$ cat src/rtl/dct_zigzag_reader.sv
// dct_zigzag_reader
// Drains one finished 8x8 DCT block (64 coefficients) from the result RAM in
// JPEG zig-zag order and presents it as a valid/ready stream.
//
// Ports:
//   clk, rst_n        clock, asynchronous active-low reset
//   start             one-cycle pulse, begins draining a block (ignored if busy)
//   row_order         (only with ZZ_ROW_ORDER_EN) 1 = plain row-major order
//   mem_rd_en         RAM read strobe
//   mem_addr          RAM address, row*8+col
//   mem_data          RAM read data, valid one cycle after mem_rd_en
//   out_data          coefficient at the head of the output buffer
//   out_index         zig-zag position 0..63 of out_data
//   out_last          high with index 63
//   out_valid/ready   stream handshake
//   busy              high while not idle
//   done              one-cycle pulse after the final beat is accepted
//
// Optional feature macro: ZZ_ROW_ORDER_EN (adds the row_order input).
module dct_zigzag_reader #(
    parameter int DATA_W     = 16,
    parameter int FIFO_DEPTH = 4
) (
    input  logic              clk,
    input  logic              rst_n,
    input  logic              start,
`ifdef ZZ_ROW_ORDER_EN
    input  logic              row_order,
`endif
    output logic              mem_rd_en,
    output logic [5:0]        mem_addr,
    input  logic [DATA_W-1:0] mem_data,
    output logic [DATA_W-1:0] out_data,
    output logic [5:0]        out_index,
    output logic              out_last,
    output logic              out_valid,
    input  logic              out_ready,
    output logic              busy,
    output logic              done
);

    localparam int PTR_W = (FIFO_DEPTH > 1) ? $clog2(FIFO_DEPTH) : 1;
    localparam int CNT_W = $clog2(FIFO_DEPTH + 2);

    typedef enum logic [1:0] {
        IDLE,
        RUN,
        DRAIN
    } state_t;

    state_t            state;
    logic [2:0]        row;
    logic [2:0]        col;
    logic [5:0]        issue_cnt;   // zig-zag index of the next read
    logic              rd_pending;  // read issued last cycle, data arrives now
    logic [5:0]        pend_idx;    // zig-zag index of that read
    logic              row_mode;

    logic [DATA_W-1:0] fifo_data [FIFO_DEPTH];
    logic [5:0]        fifo_idx  [FIFO_DEPTH];
    logic [PTR_W-1:0]  wr_ptr;
    logic [PTR_W-1:0]  rd_ptr;
    logic [CNT_W-1:0]  count;
    logic [CNT_W-1:0]  occupancy;

    logic              push;
    logic              pop;

    // Reads in flight are counted against the buffer so it can never overflow.
    assign occupancy = count + CNT_W'(rd_pending);
    assign mem_rd_en = (state == RUN) && (occupancy < CNT_W'(FIFO_DEPTH));
    assign busy      = (state != IDLE);

    assign push      = rd_pending;
    assign out_valid = (count != '0);
    assign pop       = out_valid && out_ready;
    assign out_data  = fifo_data[rd_ptr];
    assign out_index = fifo_idx[rd_ptr];
    assign out_last  = out_valid && (fifo_idx[rd_ptr] == 6'd63);

    assign mem_addr  = row_mode ? issue_cnt : {row, col};

    // Control FSM and zig-zag walk
    always_ff @(posedge clk or negedge rst_n) begin
        if (!rst_n) begin
            state      <= IDLE;
            row        <= '0;
            col        <= '0;
            issue_cnt  <= '0;
            rd_pending <= 1'b0;
            pend_idx   <= '0;
            row_mode   <= 1'b0;
            done       <= 1'b0;
        end else begin
            done       <= 1'b0;
            rd_pending <= 1'b0;
            case (state)
                IDLE: begin
                    if (start) begin
                        state     <= RUN;
                        row       <= '0;
                        col       <= '0;
                        issue_cnt <= '0;
`ifdef ZZ_ROW_ORDER_EN
                        row_mode  <= row_order;
`else
                        row_mode  <= 1'b0;
`endif
                    end
                end
                RUN: begin
                    if (mem_rd_en) begin
                        rd_pending <= 1'b1;
                        pend_idx   <= issue_cnt;
                        // The walk stops at (7,7); advancing past it would wrap row.
                        if (issue_cnt == 6'd63) begin
                            state <= DRAIN;
                        end else begin
                            issue_cnt <= issue_cnt + 6'd1;
                            if ((row[0] ^ col[0]) == 1'b0) begin
                                if (col == 3'd7) begin
                                    row <= row + 3'd1;
                                end else if (row == 3'd0) begin
                                    col <= col + 3'd1;
                                end else begin
                                    row <= row - 3'd1;
                                    col <= col + 3'd1;
                                end
                            end else begin
                                if (row == 3'd7) begin
                                    col <= col + 3'd1;
                                end else if (col == 3'd0) begin
                                    row <= row + 3'd1;
                                end else begin
                                    row <= row + 3'd1;
                                    col <= col - 3'd1;
                                end
                            end
                        end
                    end
                end
                DRAIN: begin
                    if (pop && out_last) begin
                        state <= IDLE;
                        done  <= 1'b1;
                    end
                end
                default: state <= IDLE;
            endcase
        end
    end

    // Output buffer: written the cycle after each read, popped on handshake
    always_ff @(posedge clk or negedge rst_n) begin
        if (!rst_n) begin
            for (int unsigned i = 0; i < FIFO_DEPTH; i++) begin
                fifo_data[i] <= '0;
                fifo_idx[i]  <= '0;
            end
            wr_ptr <= '0;
            rd_ptr <= '0;
            count  <= '0;
        end else begin
            if (push) begin
                fifo_data[wr_ptr] <= mem_data;
                fifo_idx[wr_ptr]  <= pend_idx;
                wr_ptr <= (wr_ptr == PTR_W'(FIFO_DEPTH - 1)) ? '0 : wr_ptr + 1'b1;
            end
            if (pop) begin
                rd_ptr <= (rd_ptr == PTR_W'(FIFO_DEPTH - 1)) ? '0 : rd_ptr + 1'b1;
            end
            if (push && !pop) begin
                count <= count + 1'b1;
            end else if (!push && pop) begin
                count <= count - 1'b1;
            end
        end
    end

endmodule

$ cat config.mk
export PLATFORM = asap7
export DESIGN_NAME = dct_zigzag_reader
export DESIGN_NICKNAME = d
export VERILOG_FILES = /design/src/rtl/dct_zigzag_reader.sv
export SDC_FILE = /design/constraint.sdc
export NUM_CORES = 1
export LEC_CHECK = 0
export BUFFER_PORTS_ARGS = -buffer_cell BUFx2_ASAP7_75t_R
export CORE_MARGIN = 2.5
export CORE_UTILIZATION = 61
export CORNER = TC
export DETAILED_ROUTE_END_ITERATION = 6
export GPL_ROUTABILITY_DRIVEN = 0
export PLACE_DENSITY = 0.88
export REMOVE_ABC_BUFFERS = 1
export SYNTH_ARGS = -nofsm -noshare
export SYNTH_HDL_FRONTEND = slang
export SYNTH_SLANG_ARGS = --single-unit
$ cat constraint.sdc
# times in ps, capacitances in fF
create_clock -name clk -period 347 [get_ports clk]
set_input_delay 17.35 -clock clk [delete_from_list [all_inputs] [get_ports clk]]
set_output_delay 17.35 -clock clk [all_outputs]
set_load 2 [all_outputs]
$ cat asap7_excerpts/config.mk
# From asap7/config.mk (excerpt)
# The design's config.mk overrides what is set with ?=.
export DONT_USE_CELLS          = *x1p*_ASAP7* *xp*_ASAP7*
export DONT_USE_CELLS          += SDF* ICG*
export MIN_ROUTING_LAYER       ?= M2
export MIN_CLK_ROUTING_LAYER   ?= M4
export MAX_ROUTING_LAYER       ?= M7
$ cat asap7_excerpts/tech.lef
# From asap7/lef/asap7_tech_1x_201209.lef (excerpt)
LAYER M2
  TYPE ROUTING ;
  DIRECTION HORIZONTAL ;
  WIDTH 0.018 ;
  PITCH 0.045 0.036 ;
END M2
LAYER M3
  TYPE ROUTING ;
  DIRECTION VERTICAL ;
  PITCH 0.036 ;
  WIDTH 0.018 ;
END M3
LAYER M4
  TYPE ROUTING ;
  DIRECTION HORIZONTAL ;
  PITCH 0.048 ;
  WIDTH 0.024 ;
END M4
LAYER M5
  TYPE ROUTING ;
  DIRECTION VERTICAL ;
  PITCH 0.048 ;
  WIDTH 0.024 ;
END M5
LAYER M6
  TYPE ROUTING ;
  DIRECTION HORIZONTAL ;
  PITCH 0.064 ;
  WIDTH 0.032 ;
END M6
LAYER M7
  TYPE ROUTING ;
  DIRECTION VERTICAL ;
  PITCH 0.064 ;
  WIDTH 0.032 ;
  TYPE ROUTING ;
  DIRECTION VERTICAL ;
END M7
# From asap7/lef/asap7sc7p5t_28_R_1x_220121a.lef (excerpt)
SITE asap7sc7p5t
  CLASS CORE ;
  SIZE 0.054 BY 0.270 ;
END asap7sc7p5t
$ cat asap7_excerpts/setRC.tcl
# From asap7/setRC.tcl (excerpt)
# kohm/um and fF/um, for estimates until the routed wires are extracted.
set_layer_rc -layer M2 -resistance 4.62311E-02 -capacitance 1.84542E-01
set_layer_rc -layer M3 -resistance 3.63251E-02 -capacitance 1.53955E-01
set_layer_rc -layer M4 -resistance 2.03083E-02 -capacitance 1.89434E-01
set_layer_rc -layer M5 -resistance 1.93005E-02 -capacitance 1.71593E-01
set_layer_rc -layer M6 -resistance 1.18619E-02 -capacitance 1.76146E-01
set_layer_rc -layer M7 -resistance 1.25311E-02 -capacitance 1.47030E-01
set_wire_rc -signal -resistance 3.23151E-02 -capacitance 1.73323E-01
set_wire_rc -clock -resistance 5.13971E-02 -capacitance 1.44549E-01
$ cat asap7_excerpts/cells.lib
/* Excerpt of the cell library that the flow read, with its values unchanged. Cells: for some kinds
   of gate, the type with the most instances after synthesis of run 1. It also covers part of the
   worst setup path after synthesis of run 1. Some of that path's arcs have their delay table, in
   full. The other tables are samples, cut to their first index points. All files have the units and
   conditions of the first. Other cells, attributes and tables are omitted. */
/* asap7/lib/NLDM/asap7sc7p5t_AO_RVT_TT_nldm_211120.lib.gz */
library (asap7sc7p5t_AO_RVT_TT_nldm_211120) {
  delay_model : table_lookup;
  capacitive_load_unit (1,ff);
  leakage_power_unit : "1pW";
  time_unit : "1ps";
  voltage_unit : "1V";
  nom_temperature : 25;
  nom_voltage : 0.7;
  operating_conditions (PVT_0P7V_25C) {
    process : 1;
    temperature : 25;
    voltage : 0.7;
  }
  power_lut_template (power_template_7x7_x1) {
    variable_1 : input_transition_time;
    variable_2 : total_output_net_capacitance;
  }
  cell (AO21x1_ASAP7_75t_R) {
    area : 0.08748;
    leakage_power () {
      value : 121.333;
    }
    pin (Y) {
      direction : output;
      function : "(A1 * A2) + (B)";
      internal_power () {
        related_pin : "B";
        when : "(!A1 * !A2)";
        rise_power (power_template_7x7_x1) {
          index_1 ("5, 10");
          index_2 ("0.72, 1.44, 2.88");
          values ( \
            "0.101072, 0.105126, 0.108445", \
            "0.096912, 0.100737, 0.104178" \
          );
        }
      }
    }
    pin (A1) {
      direction : input;
      capacitance : 0.556025;
      rise_capacitance : 0.556025;
      fall_capacitance : 0.547479;
    }
    pin (A2) {
      direction : input;
      capacitance : 0.57002;
      rise_capacitance : 0.57002;
      fall_capacitance : 0.56961;
    }
    pin (B) {
      direction : input;
      capacitance : 0.570737;
      rise_capacitance : 0.56451;
      fall_capacitance : 0.570737;
    }
  }
}
/* asap7/lib/NLDM/asap7sc7p5t_INVBUF_RVT_TT_nldm_220122.lib.gz */
library (asap7sc7p5t_INVBUF_RVT_TT_nldm_211120) {
  lu_table_template (delay_template_7x7_x1) {
    variable_1 : input_net_transition;
    variable_2 : total_output_net_capacitance;
  }
  cell (BUFx6f_ASAP7_75t_R) {
    area : 0.1458;
    pin (Y) {
      direction : output;
      function : "A";
      timing () {
        related_pin : "A";
        timing_sense : positive_unate;
        timing_type : combinational;
        cell_fall (delay_template_7x7_x1) {
          index_1 ("5, 10, 20, 40, 80, 160, 320");
          index_2 ("2.88, 5.76, 11.52, 23.04, 46.08, 92.16, 184.32");
          values ( \
            "15.8558, 18.1043, 21.8641, 28.5753, 41.4033, 66.7055, 117.228", \
            "17.6858, 19.9362, 23.7036, 30.4251, 43.2495, 68.5685, 119.083", \
            "21.2604, 23.4789, 27.2467, 33.9522, 46.7578, 72.028, 122.543", \
            "27.2737, 29.6023, 33.501, 40.2615, 53.0502, 78.4474, 128.971", \
            "35.5785, 38.1133, 42.1747, 49.1103, 61.9839, 87.2891, 137.748", \
            "46.8189, 49.6562, 54.0969, 61.3466, 74.2953, 99.6163, 150.213", \
            "62.2754, 65.5446, 70.569, 78.3292, 91.6669, 116.761, 167" \
          );
        }
      }
    }
    pin (A) {
      direction : input;
      capacitance : 1.20287;
      rise_capacitance : 1.20169;
      fall_capacitance : 1.20287;
    }
  }
  cell (INVx1_ASAP7_75t_R) {
    area : 0.04374;
    leakage_power () {
      value : 51.1588;
    }
    pin (Y) {
      direction : output;
      function : "!A";
    }
    pin (A) {
      direction : input;
      capacitance : 0.619928;
      rise_capacitance : 0.619928;
      fall_capacitance : 0.619647;
    }
  }
}
/* asap7/lib/NLDM/asap7sc7p5t_SEQ_RVT_TT_nldm_220123.lib */
library (asap7sc7p5t_SEQ_RVT_TT_nldm_220123) {
  power_lut_template (passive_power_template_7x1) {
    variable_1 : input_transition_time;
  }
  cell (DFFASRHQNx1_ASAP7_75t_R) {
    area : 0.37908;
    leakage_power () {
      value : 288.555;
    }
    pin (QN) {
      direction : output;
      function : "IQN";
    }
    pin (CLK) {
      direction : input;
      capacitance : 0.462899;
      rise_capacitance : 0.462899;
      fall_capacitance : 0.461096;
      internal_power () {
        when : "(!D * !RESETN * !SETN * !QN)";
        rise_power (passive_power_template_7x1) {
          index_1 ("5, 10");
          values ( \
            "0.267014, 0.264108" \
          );
        }
      }
    }
    pin (D) {
      direction : input;
      capacitance : 0.561679;
      rise_capacitance : 0.561679;
      fall_capacitance : 0.558755;
    }
    pin (RESETN) {
      direction : input;
      capacitance : 0.73979;
      rise_capacitance : 0.73979;
      fall_capacitance : 0.737324;
    }
    pin (SETN) {
      direction : input;
      capacitance : 1.07945;
      rise_capacitance : 1.07724;
      fall_capacitance : 1.07945;
    }
    ff (IQN,IQNN) {
      clear : "!SETN";
      clocked_on : "CLK";
      next_state : "!D";
      preset : "!RESETN";
    }
  }
}
/* asap7/lib/NLDM/asap7sc7p5t_SIMPLE_RVT_TT_nldm_211120.lib.gz */
library (asap7sc7p5t_SIMPLE_RVT_TT_nldm_211120) {
  lu_table_template (delay_template_7x7_x1) {
    variable_1 : input_net_transition;
    variable_2 : total_output_net_capacitance;
  }
  cell (AND3x2_ASAP7_75t_R) {
    area : 0.10206;
    pin (Y) {
      direction : output;
      function : "(A * B * C)";
      timing () {
        related_pin : "B";
        timing_sense : positive_unate;
        timing_type : combinational;
        cell_rise (delay_template_7x7_x1) {
          index_1 ("5, 10, 20, 40, 80, 160, 320");
          index_2 ("1.44, 2.88, 5.76, 11.52, 23.04, 46.08, 92.16");
          values ( \
            "27.904, 32.1262, 39.1463, 51.4735, 74.7174, 120.482, 211.726", \
            "29.0595, 33.2905, 40.3121, 52.6386, 75.8912, 121.662, 212.906", \
            "31.3807, 35.5937, 42.6091, 54.9426, 78.1903, 123.965, 215.21", \
            "35.785, 40.0174, 47.0362, 59.3252, 82.5819, 128.347, 219.592", \
            "42.7308, 47.1305, 54.3106, 66.9038, 90.23, 136.007, 227.258", \
            "52.5649, 57.1398, 64.5052, 77.1534, 100.608, 146.65, 237.858", \
            "66.2112, 71.3897, 79.162, 92.08, 115.594, 161.449, 252.999" \
          );
        }
      }
    }
    pin (A) {
      direction : input;
      capacitance : 0.590458;
      rise_capacitance : 0.589166;
      fall_capacitance : 0.590458;
    }
    pin (B) {
      direction : input;
      capacitance : 0.550805;
      rise_capacitance : 0.550805;
      fall_capacitance : 0.539369;
    }
    pin (C) {
      direction : input;
      capacitance : 0.584114;
      rise_capacitance : 0.584114;
      fall_capacitance : 0.571866;
    }
  }
  cell (NAND2x1_ASAP7_75t_R) {
    area : 0.08748;
    leakage_power () {
      value : 91.2355;
    }
    pin (Y) {
      direction : output;
      function : "(!A) + (!B)";
    }
    pin (A) {
      direction : input;
      capacitance : 0.990183;
      rise_capacitance : 0.990183;
      fall_capacitance : 0.953971;
    }
    pin (B) {
      direction : input;
      capacitance : 0.990331;
      rise_capacitance : 0.988843;
      fall_capacitance : 0.990331;
    }
  }
  cell (NOR2x1_ASAP7_75t_R) {
    area : 0.08748;
    leakage_power () {
      value : 82.0628;
    }
    pin (Y) {
      direction : output;
      function : "(!A * !B)";
    }
    pin (A) {
      direction : input;
      capacitance : 1.00136;
      rise_capacitance : 0.963743;
      fall_capacitance : 1.00136;
    }
    pin (B) {
      direction : input;
      capacitance : 1.01718;
      rise_capacitance : 1.01718;
      fall_capacitance : 1.01471;
    }
  }
  cell (OR3x2_ASAP7_75t_R) {
    area : 0.10206;
    pin (Y) {
      direction : output;
      function : "(A) + (B) + (C)";
      timing () {
        related_pin : "A";
        timing_sense : positive_unate;
        timing_type : combinational;
        cell_fall (delay_template_7x7_x1) {
          index_1 ("5, 10, 20, 40, 80, 160, 320");
          index_2 ("1.44, 2.88, 5.76, 11.52, 23.04, 46.08, 92.16");
          values ( \
            "32.7039, 36.8597, 43.4766, 54.4898, 74.2525, 112.086, 187.126", \
            "33.7631, 37.9103, 44.5326, 55.5677, 75.3461, 113.181, 188.191", \
            "36.3587, 40.5017, 47.1283, 58.1856, 77.9579, 115.821, 190.845", \
            "42.4764, 46.6006, 53.2146, 64.2504, 84.0302, 121.874, 196.896", \
            "52.5045, 56.7362, 63.5344, 74.794, 94.5942, 132.389, 207.349", \
            "66.9713, 71.4375, 78.422, 89.8172, 109.93, 147.933, 222.669", \
            "87.2224, 92.1889, 99.6189, 111.441, 131.646, 169.746, 245.161" \
          );
        }
      }
    }
    pin (A) {
      direction : input;
      capacitance : 0.59146;
      rise_capacitance : 0.59146;
      fall_capacitance : 0.590717;
    }
    pin (B) {
      direction : input;
      capacitance : 0.551112;
      rise_capacitance : 0.539741;
      fall_capacitance : 0.551112;
    }
    pin (C) {
      direction : input;
      capacitance : 0.58047;
      rise_capacitance : 0.568895;
      fall_capacitance : 0.58047;
    }
  }
}
# [Use of the excerpt's cells after synthesis of run 1]
[synth_cell_usage] cell="DFFASRHQNx1" n=117 area_um2=44.352
[synth_cell_usage] cell="AO21x1" n=106 area_um2=9.273
[synth_cell_usage] cell="NOR2x1" n=91 area_um2=7.961
[synth_cell_usage] cell="INVx1" n=70 area_um2=3.062
[synth_cell_usage] cell="NAND2x1" n=62 area_um2=5.424
[synth_cell_usage] cell="BUFx6f" n=1 area_um2=0.146
[synth_cell_usage] cell="AND3x2" n=1 area_um2=0.102
[synth_cell_usage] cell="OR3x2" n=1 area_um2=0.102
[synth_cell_usage] cell="other types (31)" n=191 area_um2=19.698
[synth_cell_usage] cell="total" n=640 area_um2=90.119

# [Worst setup path after synthesis of run 1, arc by arc]
# No wires, ideal clock.
[synth_path_start] path_kind="register to register" launch_clk_at_ps=0.0
[synth_path_arcs] cell="DFFASRHQNx1" pins="CLK -> QN" edge_in_out="rise -> fall" input_transition_ps=0.0 fanout=1 load_fF=1.20 cell_delay_ps=54.5
[synth_path_arcs] cell="BUFx6f" pins="A -> Y" edge_in_out="fall -> fall" input_transition_ps=25.6 fanout=6 load_fF=5.32 cell_delay_ps=24.8
[synth_path_arcs] cell="OR3x2" pins="A -> Y" edge_in_out="fall -> fall" input_transition_ps=11.1 fanout=3 load_fF=3.03 cell_delay_ps=38.6
[synth_path_arcs] cell="XNOR2x1" pins="B -> Y" edge_in_out="fall -> fall" input_transition_ps=20.3 fanout=4 load_fF=2.48 cell_delay_ps=28.4
[synth_path_arcs] cell="AO32x2" pins="A2 -> Y" edge_in_out="fall -> fall" input_transition_ps=22.3 fanout=4 load_fF=3.81 cell_delay_ps=45.8
[synth_path_arcs] cell="BUFx12f" pins="A -> Y" edge_in_out="fall -> fall" input_transition_ps=22.6 fanout=10 load_fF=9.49 cell_delay_ps=23.9
[synth_path_arcs] cell="NAND3x2" pins="B -> Y" edge_in_out="fall -> rise" input_transition_ps=11.2 fanout=2 load_fF=1.51 cell_delay_ps=14.8
[synth_path_arcs] cell="AND3x2" pins="B -> Y" edge_in_out="rise -> rise" input_transition_ps=24.1 fanout=1 load_fF=0.56 cell_delay_ps=29.7
[synth_capture] t_arrival_ps=260.6 required_time_ps=327.0 setup_slack_ps=66.4

==> results.ini, run 1 <==
[routing]
wl_per_cell_um = 1.93
drtIter0Drc = 221
dr.pass1.iters = 4
via_count = 6549
drt.antenna.violating_nets = 0
wl_um = 1890
routed_via_density = 6.68
remaining_drc_errors = 0

[setup_path]
critPathMaxFanout = 7
crit_family = buffers and inverters
worstPathCellList = BUFx6f -> BUFx12f -> NAND2x1 -> OA211x2 -> OA222x2 -> AND4x1 -> BUFx3
r2r_end = row[1]$_DFFE_PN0P_
max_stage_delay_ps = 59
crit_slowest_cell = DFFASRHQNx1
arrival_ps = 328
worstPathRequired_ps = 330
rrSetupSlack_ps = 29
rr_startpoint = count[1]$_DFFE_PN0P_
worstSetupPathType = flop to primary output
rr_worst_depth = 5
cp-end-kind = primary output
start_kind = flop
crit_buf_inv = 3

[clock_tree]
clock_path_buffers = 2
clkTransAtPathRegs_ps = 14
clock_latency_ps = 83
clock-sinks = 117
cts_tree = built
cts-root-buf = BUFx4
ctsHtreeMaxLevel = 4
cts_made_buffers = 17

[global_routing]
grt_overflow = 0
grt_pass1_vias = 6210
grt_max_degree = 78
grt_pass1_wl_um = 3060
track_usage = 0.0787

[layout]
final_cell_area_um2 = 111
layout_commonest_cell = BUFx2
fin_util = 0.773
syn_to_final_growth_pct = 23.2
nNetsFinal = 899
final_cell_mix = BUFx2 (125), DFFASRHQNx1 (117), TIEHIx1 (117), AO21x1 (106), NOR2x1 (91)
drive_gt1_frac = 0.303
antenna_cells = 0

[die]
pin_count = 53
core_region_area_um2 = 144
initial_core_util = 0.627
die_y_um = 17.2
die_area_um2 = 294
rows = 44
die_x_um = 17.2

[power]
p_leak_uw = 0.0737
ir_worst_vdd_uv = 7840
p_per_area_mw_per_mm2 = 23700
power.total_uw = 2630

[logic_synthesis]
ys_warn_count = 1
synth.avg_cell_area_um2 = 0.141
yosys.area.top_type = DFFASRHQNx1
synth_cell_types = 39
synth-seq-cells = 117
netlist_area_um2 = 90.1
netlist_top_cells_area = DFFASRHQNx1 (49%), AO21x1 (10%), NOR2x1 (8.8%)
seq_area_frac_synth = 0.492
yosys.area.top_type_share = 0.492
syn_inst = 640

[placement]
io_buffers = 52
dpl_cell_area_um2 = 99.7
place_ws_ps = 37.3
hpwl_um = 1170

[timing]
fin_ws_ps = 1.27
min_period_over_period = 0.996
final-max-slew-violation-count = 0
clock-skew-final_ps = 4.73
rsz0062_at_grt = true
min_period_ps = 346
max_slew_margin = 0.445
worstMarginPinSlew_ps = 178
finalHoldViolCount = 0
setup_viol = 0
fmax_mhz = 2890

[status]
outcome = complete, no violations

[min_path]
min-delay-start = start
min_to = col[2]$_DFFE_PN0P_
holdPathStages = 5
hp-class = input pin to flop

[flow_run]
drv_cap = 0

report_power, final:
part           internal (µW)  leakage (µW)  switching, µW
Clock                    250       0.00695            172
Sequential               667        0.0201            176
Combinational            689        0.0466            678
Total                   1610        0.0737           1030
flip-flops by register name, indices dropped and copies added, names as in the netlist:
| signal | flops |
|---|---|
| col | 3 |
| state | 2 |
| count | 3 |
| fifo_data | 64 |
| wr_ptr | 2 |
| push | 1 |
| done | 1 |
| issue_cnt | 6 |
| rd_ptr | 2 |
| row | 3 |
| fifo_idx | 24 |
| pend_idx | 6 |
per-layer routing:
| layer | vias up | GRT usage | routed length (µm) |
|---|---|---|---|
| M1 | 2453 | - | - |
| M2 | 3567 | 0.159 | 586 |
| M3 | 471 | 0.176 | 1050 |
| M4 | 58 | 0.0212 | 210 |
| M5 | 0 | 0.0218 | 49 |
| M6 | 0 | 0 | 0 |
| M7 | - | 0 | 0 |
synth_stat cells:
master and n:
DFFASRHQNx1 117, AO21x1 106, NOR2x1 91, INVx1 70, NAND2x1 62, BUFx2 34
OA211x2 28, OA21x2 26, AND3x1 19, AND2x2 12, OR3x1 12, AOI21x1 10
BUFx3 7, OR2x2 7, OAI21x1 5, XNOR2x2 5, AND4x1 4, AO32x2 2
OAI22x1 2, XOR2x2 2, AND3x2 1, AO21x2 1, AO22x1 1, AO32x1 1
AOI211x1 1, AOI22x1 1, BUFx12f 1, BUFx4f 1, BUFx6f 1, NAND3x1 1
NAND3x2 1, OA222x2 1, OA22x2 1, OA31x2 1, OR3x2 1, OR4x1 1
OR5x1 1, TIEHIx1 1, XNOR2x1 1
cell type report:
class	instances	area, µm²
Timing Repair Buffer	148	11.9
Multi-Input combinational cell	408	39.1
Fill cell	603	32.7
Tap cell	88	2.57
Clock buffer	21	4.02
Clock inverter	11	0.889
Sequential cell	117	44.4
Inverter	70	3.06
Tie cell	117	5.12
metrics by stage:
stage	hold slack [ps]	setup TNS [ps]	instances
final	11.0	0	980
after global routing	7.94	-8.88	980
after CTS	0.556	-0.332	978
after detailed placement	39.9	0	868
after global placement	38.1	0	868
after floorplan	-3.81	-3762	712
worst max path at each step:
stage / start / end / slack [ps] / depth (start not counted)
detailed placement: count[1]$_DFFE_PN0P_ / row[1]$_DFFE_PN0P_ / 37 / 5
CTS: rd_ptr[1]$_DFFE_PN0P_ / out_last / -0.3 / 7
global route: rd_ptr[1]$_DFFE_PN0P_ / out_last / -9 / 7
floorplan: rd_ptr[1]$_DFFE_PN0P_ / done$_DFF_PN0_ / -182 / 4
finish: rd_ptr[1]$_DFFE_PN0P_ / out_last / 1 / 7
global placement: count[1]$_DFFE_PN0P_ / row[1]$_DFFE_PN0P_ / 42 / 5
timing repair:
item                                    CTS  global route
hold buffers                             72             2
pin swaps                                 3             1
setup buffers                             3             0
gates resized for setup                   9             2
gates cloned                              3             0
endpoints found under the setup margin    2            13
endpoints found under the hold margin   113             6
cell families after synthesis:
family	count (synthesis)	share of synthesized area
xor gates and xnor gates	8	0.0144
DFF	117	0.492
other	1	0.000485
and+or+nand+nor	213	0.211
buffers and inverters	114	0.0741
AOI/OAI and AO/OA	187	0.208
tightest hold or removal path, stage by stage:
cell	delay [ps]
BUFx2	13
BUFx2	16
AND2x2	22
NAND2x1	18
AND3x1	20
Note: power is estimated with default switching activity, not from simulation.
==> run 2: changes to the inputs <==
GPL_TIMING_DRIVEN = 0   (was not set)
==> run 2 against run 1 <==
The flow now finishes with violations (setup timing). First-iteration DRC count down 11%. Non-clock buffer count grew 12. Register-to-register slack got worse by 7 ps. Flip-flop and latch count unchanged. Cell count rose by 0.92%. Global-route usage up 0.15 points. Worst setup slack lost 15 ps. Maximum frequency fell by 4.2%. Clock skew is 0.15 ps higher. Combinational power up 6%.
==> results.ini, run 2 (synthesis gave the netlist of run 1 again) <==
[setup_path]
cp-end-kind = primary output
rr_worst_depth = 5
start_kind = flop
r2r_end = row[1]$_DFFE_PN0P_
rrSetupSlack_ps = 21
worstPathRequired_ps = 330
setup.worst_path.start = rd_ptr[1]$_DFFE_PN0P_
critPathMaxFanout = 7
arrival_ps = 344
rr_startpoint = count[1]$_DFFE_PN0P_
worstSetupPathType = flop to primary output

[power]
p_leak_uw = 0.0788
ir_worst_vdd_uv = 6530
p_per_area_mw_per_mm2 = 24100
p_int_uw = 1710
clkPwrFrac = 0.163
switching_share = 0.378
power.total_uw = 2750
power_frac_seq = 0.311
combPwrFrac = 0.526
p_switching_uw = 1040

[clock_tree]
clock_path_buffers = 2
clkTransAtPathRegs_ps = 13
ctsHtreeMaxLevel = 4
cts-root-buf = BUFx4
cts_tree = built
clock-sinks = 117
clock_latency_ps = 83
cts_made_buffers = 17

[layout]
syn_to_final_growth_pct = 26.5
fin_util = 0.793
layout_commonest_cell = BUFx2
ff_latch_area_um2 = 44.4
drive_gt1_frac = 0.314
reg_top3 = fifo_data: 64 flops, fifo_idx: 24 flops
multi_input_area_um2 = 39.2
regMostFlops = fifo_data
largest_register_ffs = 64
nNetsFinal = 911
stdcell_count = 989
n_fill_cell = 520
final_cell_mix = BUFx2 (125), DFFASRHQNx1 (117), TIEHIx1 (117), AO21x1 (106), NOR2x1 (91)
antenna_cells = 0

[routing]
wl_um = 2020
via_count = 6716
wl_per_cell_um = 2.04
remaining_drc_errors = 0
drt.antenna.violating_nets = 0
routed_via_density = 6.79
dr.pass1.iters = 4
drtIter0Drc = 196

[placement]
hpwl_um = 1230
placed_cells = 869
io_buffers = 52

[status]
violations = setup timing
outcome = complete, but fails checks

[die]
initial_core_util = 0.627
die_y_um = 17.2
die_area_um2 = 294
pin_count = 53
die_x_um = 17.2
rows = 44
core_region_area_um2 = 144

[global_routing]
grt_max_degree = 47
grt_overflow = 0
grt_pass1_wl_um = 3110
track_usage = 0.0802
grt_pass1_vias = 6245

[timing]
rsz0062_at_grt = true
setup_viol = 1
max_slew_margin = 0.458
final-max-slew-violation-count = 0
clock-skew-final_ps = 4.88
min_period_over_period = 1.04
finalHoldViolCount = 0
worstMarginPinSlew_ps = 174
fin_setup_tns_ps = -14.1
fmax_mhz = 2770
min_period_ps = 361
whs_ps = 2.88
fin_ws_ps = -14.1

[min_path]
hp-class = input pin to asynchronous set/reset pin

[flow_run]
drv_cap = 0

-- run 2: changes by cell type in the layout (fill, tap and decap cells not counted), moves of 3 or more --
cell | before | now
BUFx3 | 15 | 18
INVx4 | 4 | 1
BUFx10 | 19 | 23
BUFx6f | 4 | 9
INVx3 | 6 | 1
BUFx8 | 1 | 5
-- run 2: timing repair --
| item | 4_1_cts | 5_1_grt |
|---|---|---|
| hold buffers | 73 | 0 |
| resized for setup | 8 | 4 |
| gates cloned | 0 | 1 |
| setup endpoints to repair | 48 | 2 |
| pin swaps | 3 | 5 |
| endpoints found under the hold margin | 103 | 0 |
| setup buffers | 15 | 4 |
-- run 2: worst max path at each step --
stage                           end  depth (start not counted)
2_1_floorplan        done$_DFF_PN0_                          4
3_3_place_gp         done$_DFF_PN0_                          4
3_5_place_dp   state[1]$_DFFE_PN0P_                          5
4_1_cts                    out_last                          7
5_1_grt                    out_last                          7
6_report                   out_last                          7
-- run 2: critical path, cell delays in order, from the launching register on --
cell and delay [ps]:
DFFASRHQNx1 69, BUFx10 34, BUFx12f 20, NAND2x2 12, OA211x2 32, OA222x2 38
AND4x1 32, BUFx3 20
-- run 2: metal layers --
metal / share of wire / global-route usage / routed length (µm)
M7: 0 / 0 / 0
M3: 0.55 / 0.178 / 1110
M6: 0 / 0 / 0
M5: 0.029 / 0.0251 / 58
M2: 0.31 / 0.162 / 627
M4: 0.11 / 0.0208 / 226
-- run 2: stage by stage --
step,worst slack [ps],instance area (µm²)
detailed placement,-95.6,101
floorplan,-182,91.6
finish,-14.1,114
global route,-23.1,114
CTS,-13.6,113
global placement,-253,97.9
-- run 2: final cells by class --
type / count / area share
tie cells: 117 / 0.0449
well taps: 88 / 0.0225
flip-flops and latches: 117 / 0.389
clock buffers: 28 / 0.0445
inverters: 70 / 0.0271
clock inverters: 1 / 0.000767
repair buffers: 160 / 0.127
multi-input cells: 408 / 0.344
-- run 2: power by group through the flow --
stage	clock, µW	combinational [µW]	sequential [µW]
2_1_floorplan	0	968	888
3_3_place_gp	0	1130	904
3_5_place_dp	0	1270	882
4_1_cts	448	1410	847
5_1_grt	466	1510	864
6_report	448	1450	854
